### src/rtl/armleocpu_tlb.sv
// Fully-associative translation cache between the page table walker and the fetch/LSU.
// One-cycle registered lookup; writes update in place, fill the lowest free slot, or evict round-robin.
module armleocpu_tlb #(
   parameter int ENTRIES = 8
) (
   input  logic        clk,
   input  logic        rst,
   input  logic        lookup_request,
   input  logic [19:0] lookup_virtual_address,
   output logic        lookup_done,
   output logic        lookup_hit,
   output logic [7:0]  lookup_access_bits,
   output logic [21:0] lookup_physical_address,
   input  logic        write_request,
   input  logic [19:0] write_virtual_address,
   input  logic [7:0]  write_access_bits,
   input  logic [21:0] write_physical_address,
   input  logic        invalidate_request
);

   localparam int ENTRIES_W = (ENTRIES > 1) ? $clog2(ENTRIES) : 1;

   logic [ENTRIES-1:0]   r_valid;
   logic [19:0]          r_vpn    [ENTRIES];
   logic [7:0]           r_access [ENTRIES];
   logic [21:0]          r_ppn    [ENTRIES];
   logic [ENTRIES_W-1:0] r_victim;

   logic        r_lookup_done;
   logic        r_lookup_hit;
   logic [7:0]  r_lookup_access;
   logic [21:0] r_lookup_ppn;

   logic                 w_lk_hit;
   logic [ENTRIES_W-1:0] w_lk_idx;
   logic                 w_wr_match;
   logic [ENTRIES_W-1:0] w_wr_match_idx;
   logic                 w_wr_free;
   logic [ENTRIES_W-1:0] w_wr_free_idx;
   logic [ENTRIES_W-1:0] w_wr_idx;
   logic                 w_wr_en;

   always_comb begin
      w_lk_hit = 1'b0;
      w_lk_idx = '0;
      for (int i = 0; i < ENTRIES; i++) begin
         if (r_valid[i] && (r_vpn[i] == lookup_virtual_address)) begin
            w_lk_hit = 1'b1;
            w_lk_idx = ENTRIES_W'(i);
         end
      end
   end

   // Scan downward so the lowest-index free entry is the one that sticks.
   always_comb begin
      w_wr_match     = 1'b0;
      w_wr_match_idx = '0;
      w_wr_free      = 1'b0;
      w_wr_free_idx  = '0;
      for (int i = ENTRIES - 1; i >= 0; i--) begin
         if (r_valid[i] && (r_vpn[i] == write_virtual_address)) begin
            w_wr_match     = 1'b1;
            w_wr_match_idx = ENTRIES_W'(i);
         end
         if (!r_valid[i]) begin
            w_wr_free     = 1'b1;
            w_wr_free_idx = ENTRIES_W'(i);
         end
      end
   end

   assign w_wr_idx = w_wr_match ? w_wr_match_idx : (w_wr_free ? w_wr_free_idx : r_victim);
   assign w_wr_en  = write_request && !invalidate_request;

   always_ff @(posedge clk) begin
      if (rst) begin
         r_valid         <= '0;
         r_victim        <= '0;
         r_lookup_done   <= 1'b0;
         r_lookup_hit    <= 1'b0;
         r_lookup_access <= '0;
         r_lookup_ppn    <= '0;
      end else begin
         r_lookup_done <= lookup_request;
         if (lookup_request) begin
            r_lookup_hit <= w_lk_hit;
            if (w_lk_hit) begin
               r_lookup_access <= r_access[w_lk_idx];
               r_lookup_ppn    <= r_ppn[w_lk_idx];
            end
         end
         if (invalidate_request) begin
            r_valid  <= '0;
            r_victim <= '0;
         end else if (write_request) begin
            r_valid[w_wr_idx] <= 1'b1;
            if (!w_wr_match && !w_wr_free)
               r_victim <= r_victim + ENTRIES_W'(1);
         end
      end
   end

   always_ff @(posedge clk) begin
      if (!rst && w_wr_en) begin
         r_vpn[w_wr_idx]    <= write_virtual_address;
         r_access[w_wr_idx] <= write_access_bits;
         r_ppn[w_wr_idx]    <= write_physical_address;
      end
   end

   assign lookup_done             = r_lookup_done;
   assign lookup_hit              = r_lookup_hit;
   assign lookup_access_bits      = r_lookup_access;
   assign lookup_physical_address = r_lookup_ppn;

endmodule

### config.mk
export PLATFORM = asap7
export DESIGN_NAME = armleocpu_tlb
export DESIGN_NICKNAME = d
export VERILOG_FILES = /design/src/rtl/armleocpu_tlb.sv
export SDC_FILE = /design/constraint.sdc
export NUM_CORES = 1
export LEC_CHECK = 0
export CAP_MARGIN = 25
export CORE_MARGIN = 0.75
export CORE_UTILIZATION = 40
export CORNER = TC
export DETAILED_ROUTE_END_ITERATION = 7
export DONT_BUFFER_PORTS = 1
export SYNTH_ARGS = -nofsm -noshare
export SYNTH_HDL_FRONTEND = slang
export SYNTH_SLANG_ARGS = --single-unit
### constraint.sdc
# times in ps, capacitances in fF
create_clock -name clk -period 1135 [get_ports clk]
set_input_delay 113.5 -clock clk [delete_from_list [all_inputs] [get_ports clk]]
set_output_delay 113.5 -clock clk [all_outputs]
set_load 0.5 [all_outputs]
==> results_dict.tcl, run 1 <==
set metrics [dict create \
    status "complete, but fails checks" \
    violations "max-slew violations" \
    post_dp_cell_area_um2 363 \
    clockBufferDepth 3 \
    clk_latency_ps 104 \
    fin_util 0.400 \
    skew_ps 13.3 \
    reg2reg_depth 12 \
    min_path_type "in2reg" \
    die_area_mm2 0.00103 \
    maxSlewHeadroom -0.0175 \
    swShare 0.252 \
    htreeDepth 1 \
    cp.required_ps 1217 \
    grt_pass1_wl_um 15700 \
    holdWs_ps 5.40 \
    firstDrtPassIters 6 \
    slew_viol_final 14 \
    yosysUniqueCellTypes 46 \
    total_power_mw 1.01 \
    fp-row-count 113 \
    maxCapViolCount 0 \
    synth-seq-cells 443 \
    cts.sink_count 443 \
    clockPowerShare 0.339 \
    ir_drop_uv 1190 \
    worstSetupPathType "reg2reg" \
    yosysTopAreaCell "DFFHQNx1" \
    path_clk_slew_ps 19 \
    power_density_mw_per_mm2 2720 \
    arrival_ps 852 \
    p_seq_frac 0.525 \
    synthCells 3024 \
    p_leak_nw 337 \
    startpoint_type "flip-flop" \
    r2r_slack_ps 365 \
    syn_nets 3099 \
    vias 28600 \
    design_area_um2 373 \
    rsz0062_at_grt "false" \
    tritoncts "built" \
    setup_violations 0 \
    diodes 0 \
    holdBufCountCts 0 \
    crit_chain "OA22x2, AND5x1, AND5x1, AND5x1, OR4x1, OR2x2, AOI21x1, AOI21x1, BUFx3, OR3x1, BUFx3, AO21x1" \
    min_from "rst" \
    p_int_mw 0.758 \
    fp.dieW_um 32.1 \
    area_growth_pct -0.308 \
    yosysWarnings 1 \
    yosys_most_used_dff "DFFHQNx1" \
    synthMostInstantiatedCell "AO21x1" \
    vias_per_cell 9.24 \
    yosysSeqAreaShare 0.345 \
    grt_overflow 0 \
    post_synth.cell_area_avg_um2 0.124 \
    fp.dieH_um 32.1 \
    fmax_ghz 1.30 \
    slowest_delay_ps 101 \
    crit-reg2reg-launch "r_vpn[1][17]" \
    grt_pass1_vias 25100 \
    grt.total_usage 0.123 \
    tns_ps 0 \
    synth_area_um2 374 \
    min_path_cells 1 \
    synthTopCellsByCount "AO21x1, DFFHQNx1, INVx1, AND4x1, BUFx2" \
    wl_per_cell_um 3.59 \
    post_cts_resized 0 \
    grt_max_degree 254 \
    layout-drive-gt1-share 0.195 \
    p_comb_frac 0.136 \
    ant_nets 0 \
    pin_count 107 \
    cts_setup_buffers 0 \
    dp_hpwl_um 6740 \
    route.detailed.drc 0 \
    place_congestion 0.628 \
    worstMarginPinSlew_ps 326 \
    fin_nets 2865 \
    r2r_end "r_ppn[3][21]" \
    hold_viol 0 \
    critPathMaxFanout 41 \
    fin_crit_sh 0.678 \
    crit_top_cell "AND5x1" \
    synth_top_cell_area_share 0.345 \
    hold_end "lookup_hit" \
    numCtsBuffers 25 \
    cts_root_buf "BUFx8" \
    start_util 0.401 \
    fp.coreArea_um2 933 \
    endpoint_kind "flip-flop" \
    ys_async_sr_fraction 0 \
    synthTopCellsByArea "DFFHQNx1, AO21x1, AND4x1" \
    first_iter_violations 854 \
    min_period_ps 770 \
    port_buffers 0 \
    drt-total-wl_um 11100 \
    crit_slowest_cell "OR3x1" \
    switching_power_mw 0.256 \
]
## power groups by stage
stage          registers (mW)  logic [mW]  clock network, mW
6_report                0.532       0.138              0.344
5_1_grt                 0.533       0.143              0.357
4_1_cts                 0.533       0.137              0.345
3_5_place_dp            0.549       0.136                  0
3_3_place_gp            0.548       0.135                  0
2_1_floorplan           0.543       0.144                  0
## layer usage
| layer | wire (µm) | track usage | up-vias |
|---|---|---|---|
| M3 | 5180 | 0.246 | 2408 |
| M6 | 19 | 0 | 0 |
| M7 | 0 | 0 | - |
| M4 | 1550 | 0.0451 | 333 |
| M1 | - | - | 10200 |
| M2 | 3970 | 0.284 | 15600 |
| M5 | 356 | 0.0238 | 19 |
## worst max-delay path, delay by kind of cell (launching register included)
kind / cells / cell delay, ps
buffers and inverters: 2 / 149
AO/OA/AOI/OAI: 4 / 160
AND/OR/NAND/NOR: 6 / 288
flip-flops: 1 / 80
## state kept, by name, indices dropped and copies added (netlist names)
name / cells
lookup_access_bits: 8
r_vpn: 160
r_victim: 3
r_access: 64
r_ppn: 176
lookup_physical_address: 22
lookup_hit: 1
lookup_done: 1
r_valid: 8
## cell usage in the layout (no fill, tap or decap), types with 19 or more instances in the layout
cell type and count:
AND2x2 86, AND3x1 83, AND4x1 290, AO21x1 451
AO221x1 19, AO22x1 37, AOI21x1 80, AOI22x1 19
BUFx16f 22, DFFHQNx1 443, INVx1 400, NAND2x1 48
NOR2x1 97, OA21x2 82, OA22x2 55, OA33x2 23
OAI22x1 42, OR2x2 41, OR3x1 40, OR4x1 115
OR5x1 23, XNOR2x2 70, XOR2x2 97
## kinds of logic after synthesis
logic type / count (synthesis) / synth area share
compound gates: 865 / 0.250
xor+xnor: 175 / 0.0754
buf+inv: 685 / 0.107
flops: 443 / 0.345
simple gates: 856 / 0.222
## worst max path at each step
stage | startpoint | to | slack, ps | cells after the start
CTS | r_vpn[5][1] | r_ppn[3][21] | 395 | 12
finish | r_vpn[1][17] | r_ppn[3][21] | 365 | 12
global route | r_valid[1] | r_access[3][5] | 352 | 12
global placement | write_virtual_address[1] | r_access[3][5] | 352 | 12
detailed placement | write_virtual_address[1] | r_access[3][5] | 346 | 12
floorplan | write_virtual_address[16] | r_vpn[2][12] | 604 | 14
## through the flow
stage,setup slack [ps],std cells
after CTS,395,3090
after floorplan,604,3024
after global routing,352,3090
final,365,3090
after detailed placement,346,3046
after global placement,352,3045
## cell type report
class	instances	area, µm²
clock inverter	4	0.685
tap	283	8.25
inverter	401	17.6
multi-input combinational	1896	205
clock buffer	40	9.48
timing repair buffer	23	2.71
fill	4387	560
sequential	443	129
(Power assumes the default switching activity.)
==> run 2: changes to the inputs <==
==> constraint.sdc (replaced) <==
# times in ps, capacitances in fF
create_clock -name clk -period 765 [get_ports clk]
set_input_delay 76.5 -clock clk [delete_from_list [all_inputs] [get_ports clk]]
set_output_delay 76.5 -clock clk [all_outputs]
set_load 0.5 [all_outputs]
==> results_dict.tcl, run 2 (synthesis results as in run 1) <==
set metrics [dict create \
    ant_nets 0 \
    worstSetupPathType "reg2reg" \
    cp.required_ps 853 \
    layout_common_cells "AO21x1, DFFHQNx1, INVx1" \
    min_period_ps 612 \
    path_clk_slew_ps 19 \
    power_density_mw_per_mm2 4040 \
    firstDrtPassIters 7 \
    wl_m4_um 1650 \
    reg2reg_depth 10 \
    skew_ps 13.2 \
    area_growth_pct 1.92 \
    fin_crit_sh 0.799 \
    start_util 0.401 \
    place_congestion 0.605 \
    grt_max_degree 170 \
    critPathMaxFanout 29 \
    grt_pass1_wl_um 16400 \
    fin_util 0.409 \
    first_iter_violations 849 \
    hold_end "r_ppn[0][18]" \
    die_area_mm2 0.00103 \
    diodes 0 \
    r2r_slack_ps 153 \
    cts.sink_count 443 \
    vias 29700 \
    min_path_cells 2 \
    fp.dieW_um 32.1 \
    largest_reg_flops 176 \
    cts_setup_buffers 0 \
    setup_violations 0 \
    clockBufferDepth 3 \
    rsz0062_at_grt "false" \
    slew_viol_final 0 \
    fmax_ghz 1.64 \
    maxCapViolCount 0 \
    tritoncts "built" \
    crit-reg2reg-launch "r_vpn[7][17]" \
    hold_viol 0 \
    worstMarginPinSlew_ps 249 \
    grt_overflow 0 \
    htreeDepth 1 \
    route.detailed.drc 0 \
    place_ws_ps 161 \
    wl_per_cell_um 3.66 \
    vias_per_cell 9.33 \
    endpoint_kind "flip-flop" \
    holdBufCountCts 65 \
    drt-total-wl_um 11700 \
    min_path_type "in2reg" \
    tns_ps 0 \
    top_register "r_ppn" \
    fp.coreArea_um2 933 \
    clk_latency_ps 106 \
    grt.total_usage 0.130 \
    top_regs "r_ppn (176), r_vpn (160), r_access (64)" \
    num-fill-cells 4438 \
    wl_m2_um 4150 \
    cts_root_buf "BUFx8" \
    grt_pass1_vias 25100 \
    min_from "write_physical_address[18]" \
    pin_count 107 \
    maxSlewHeadroom 0.221 \
    final_common_cell "AO21x1" \
    dr_wl_m3_um 5510 \
    setup_slack_ps 153 \
    layout-drive-gt1-share 0.220 \
    arrival_ps 700 \
    fp.dieH_um 32.1 \
    dp_hpwl_um 6650 \
    port_buffers 0 \
    post_cts_resized 0 \
    numCtsBuffers 26 \
    startpoint_type "flip-flop" \
    status "completed" \
    ir_drop_uv 1880 \
    fin_nets 2957 \
    fp-row-count 113 \
    p_leak_nw 349 \
    r2r_end "lookup_physical_address[6]" \
]
run 2: cell types whose count changed in the layout (fill, tap and decap cells not counted), sizes merged:
cell / before / now
INV: 404 / 407
BUF: 63 / 153
run 2: worst max-delay path, cell delays in order (launching register included):
cell      delay, ps
DFFHQNx1         73
AND2x2           35
OR4x1            36
OR4x1            45
OR4x1            53
OAI21x1          76
BUFx3            64
OR3x1           105
OA33x2           54
AND3x1           29
OAI22x1          12
run 2: how the worst max path moves through the flow:
| stage | startpoint | endpoint | slack (ps) | cells past startpoint |
|---|---|---|---|---|
| 6_report | r_vpn[7][17] | lookup_physical_address[6] | 153 | 10 |
| 5_1_grt | r_vpn[7][17] | lookup_physical_address[6] | 138 | 10 |
| 4_1_cts | r_vpn[5][3] | lookup_physical_address[6] | 154 | 10 |
| 3_5_place_dp | write_virtual_address[4] | r_ppn[7][13] | 161 | 12 |
| 3_3_place_gp | write_virtual_address[4] | r_ppn[7][20] | 161 | 12 |
| 2_1_floorplan | write_virtual_address[16] | r_vpn[2][12] | 271 | 14 |
run 2: routing by layer:
metal | GRT usage | share of wire | up-vias
M1 | - | - | 10400
M2 | 0.303 | 0.36 | 16300
M3 | 0.262 | 0.47 | 2693
M4 | 0.0443 | 0.14 | 318
M5 | 0.0230 | 0.029 | 6
M6 | 0 | 0.00026 | 0
M7 | 0 | 0 | -
run 2: stage by stage:
step | instances | instance area (µm²) | hold slack (ps) | power [mW]
floorplan | 3024 | 374 | 50.7 | 1.02
global placement | 3054 | 363 | 53.3 | 1.01
detailed placement | 3055 | 364 | 53.6 | 1.02
CTS | 3166 | 379 | 0.000271 | 1.54
global route | 3183 | 381 | 0.0241 | 1.57
finish | 3183 | 381 | 3.97 | 1.54
run 2: report_power, final:
group	internal [mW]	switching (mW)	total, mW
clock	0.269	0.257	0.526
combinational	0.125	0.100	0.226
sequential	0.748	0.0416	0.790
total	1.14	0.399	1.54
run 2: final cells by class:
class,instances,area (µm²),area share
Inverter,401,17.6,0.0461
Sequential cell,443,129,0.339
Tap cell,283,8.25,0.0217
Clock buffer,39,9.74,0.0256
Multi-Input combinational cell,1896,205,0.538
Clock inverter,7,0.889,0.00233
Timing Repair Buffer,114,10.6,0.0277
==> run 3: changes to the inputs <==
--- a/config.mk
+++ b/config.mk
@@ -5,6 +5,7 @@
 export SDC_FILE = /design/constraint.sdc
 export NUM_CORES = 1
 export LEC_CHECK = 0
+export ABC_AREA = 1
 export CAP_MARGIN = 25
 export CORE_MARGIN = 0.75
 export CORE_UTILIZATION = 40
==> constraint.sdc (replaced) <==
# times in ps, capacitances in fF
create_clock -name clk -period 540 [get_ports clk]
set_input_delay 54 -clock clk [delete_from_list [all_inputs] [get_ports clk]]
set_output_delay 54 -clock clk [all_outputs]
set_load 0.5 [all_outputs]
==> results_dict.tcl, run 3 <==
set metrics [dict create \
    fp.dieH_um 36.3 \
    fmax_ghz 1.89 \
    clk_latency_ps 107 \
    start_util 0.403 \
    p_seq_frac 0.456 \
    slew_viol_final 0 \
    tns_ps 0 \
    tritoncts "built" \
    ant_nets 0 \
    syn_nets 4133 \
    power_density_mw_per_mm2 4800 \
    crit_top_cell "NAND2x1" \
    endpoint_kind "flip-flop" \
    grt_max_degree 61 \
    grt_pass1_wl_um 19800 \
    ir_drop_uv 2570 \
    crit_chain "INVx1, NAND2x1, NAND2x1, NOR2x1, AND2x2, NAND3x1, INVx1, NAND3x1, NAND2x1, NOR2x2, AND3x1, INVx1, OAI21x1, BUFx6f, BUFx10, NAND3x1, BUFx2, NAND2x1, BUFx2" \
    pin_count 107 \
    yosysTopAreaCell "DFFHQNx1" \
    largest_reg_flops 176 \
    synth_top_cell_area_share 0.266 \
    cts.sink_count 443 \
    switching_power_mw 0.734 \
    synthCells 4058 \
    cts_root_buf "BUFx8" \
    clockPowerShare 0.356 \
    skew_ps 11.7 \
    synthMostInstantiatedCell "OAI21x1" \
    worstMarginPinSlew_ps 168 \
    startpoint_type "flip-flop" \
    drt-total-wl_um 13900 \
    vias_per_cell 8.16 \
    grt_pass1_vias 30700 \
    top_register "r_ppn" \
    area_growth_pct 4.62 \
    setup_violations 0 \
    yosys_most_used_dff "DFFHQNx1" \
    port_buffers 0 \
    p_comb_frac 0.188 \
    die_area_mm2 0.00132 \
    ys_async_sr_fraction 0 \
    status "completed" \
    hold_viol 0 \
    clockBufferDepth 3 \
    synthTopCellsByCount "OAI21x1, INVx1, DFFHQNx1, NAND2x1, NOR2x1" \
    first_iter_violations 649 \
    route.detailed.drc 0 \
    arrival_ps 618 \
    synth_area_um2 486 \
    setup_slack_ps 11.7 \
    fp.coreArea_mm2 0.00120 \
    diodes 0 \
    p_int_mw 1.70 \
    crit_slowest_cell "DFFHQNx1" \
    htreeDepth 1 \
    grt_overflow 0 \
    synth-seq-cells 443 \
    maxSlewHeadroom 0.476 \
    min_period_ps 528 \
    min_path_type "in2reg" \
    post_synth.cell_area_avg_um2 0.120 \
    cp_top_family "simple AND/OR/NAND/NOR gates" \
    yosysWarnings 1 \
    final_common_cell "OAI21x1" \
    vias 35900 \
    swShare 0.301 \
    fp-row-count 128 \
    grt.total_usage 0.124 \
    path_clk_slew_ps 19 \
    maxCapViolCount 0 \
    fin_crit_sh 0.978 \
    slowest_delay_ps 65 \
    layout_common_cells "OAI21x1, INVx1, DFFHQNx1" \
    dp_hpwl_um 8980 \
    rsz0062_at_grt "false" \
    firstDrtPassIters 7 \
    numCtsBuffers 27 \
    cp.required_ps 629 \
    wl_per_cell_um 3.17 \
    place_ws_ps 46.3 \
    critPathMaxFanout 38 \
    worstSetupPathType "reg2reg" \
    fp.dieW_um 36.3 \
    critPathBufInv 7 \
    place_congestion 0.621 \
    yosysSeqAreaShare 0.266 \
    fin_nets 4139 \
    layout-drive-gt1-share 0.151 \
    top_regs "r_ppn (176), r_vpn (160), r_access (64)" \
    yosysUniqueCellTypes 40 \
    synthTopCellsByArea "DFFHQNx1, OAI21x1, NAND3x1" \
    p_leak_nw 438 \
]
-- run 3: worst reg2reg max path: stages, from the launching register on --
cell and delay, ps:
DFFHQNx1 65, INVx1 33, NAND2x1 16, NAND2x1 15
NOR2x1 12, AND2x2 21, NAND3x1 11, INVx1 16
NAND3x1 33, NAND2x1 21, NOR2x2 21, AND3x1 34
INVx1 14, OAI21x1 12, BUFx6f 32, BUFx10 46
NAND3x1 54, BUFx2 26, NAND2x1 10, BUFx2 19
-- run 3: kinds of logic after synthesis --
family / Yosys count / synth area share
and+or+nand+nor: 1426 / 0.310
AOI/OAI and AO/OA: 1115 / 0.269
buffers and inverters: 959 / 0.117
DFF: 443 / 0.266
xor gates and xnor gates: 115 / 0.0381
-- run 3: cell type report --
class | count | area [µm²]
fillers | 5938 | 696
flip-flops and latches | 443 | 129
repair buffers | 315 | 29.0
clock inverters | 10 | 1.71
clock buffers | 40 | 11.5
well taps | 321 | 9.36
multi-input cells | 2656 | 300
inverters | 621 | 27.6
-- run 3: power by group through the flow --
stage | clock network (mW) | logic, mW | registers, mW
after detailed placement | 0 | 0.415 | 1.15
after CTS | 0.871 | 0.455 | 1.11
after floorplan | 0 | 0.430 | 1.14
final | 0.868 | 0.457 | 1.11
after global routing | 0.899 | 0.477 | 1.11
after global placement | 0 | 0.413 | 1.15
-- run 3: what timing repair did --
item	CTS	global route
setup buffers	0	6
gates resized for setup	0	7
hold buffers	200	1
endpoints found under the hold margin	421	1
endpoints found under the setup margin	0	19
-- run 3: final timing paths --
| path | start | to | slack (ps) | cells after the start |
|---|---|---|---|---|
| max | r_vpn[7][8] | r_ppn[5][4] | 12 | 19 |
| min | write_physical_address[12] | r_ppn[5][12] | 6 | 4 |
| max reg2reg | r_vpn[7][8] | r_ppn[5][4] | 12 | 19 |
| min reg2reg | r_ppn[0][3] | r_ppn[0][3] | 64 | 3 |
-- run 3: per-layer routing --
metal  wire length, µm  global-route usage  vias to the layer above
M1                   -                   -                    13100
M2                5260               0.296                    20000
M3                6600               0.248                     2490
M4                1640              0.0359                      327
M5                 446              0.0247                        6
M6                   1                   0                        0
M7                   0                   0                        -
-- run 3: through the flow --
| step | cell area, µm² | std cells | hold WS, ps | power [mW] | util |
|---|---|---|---|---|---|
| finish | 508 | 4406 | 6.15 | 2.44 | 0.422 |
| CTS | 507 | 4399 | 0.0742 | 2.44 | 0.421 |
| detailed placement | 479 | 4149 | 52.0 | 1.56 | 0.398 |
| global route | 508 | 4406 | 1.01 | 2.49 | 0.422 |
| global placement | 479 | 4149 | 51.8 | 1.56 | 0.398 |
| floorplan | 486 | 4058 | 51.4 | 1.57 | - |
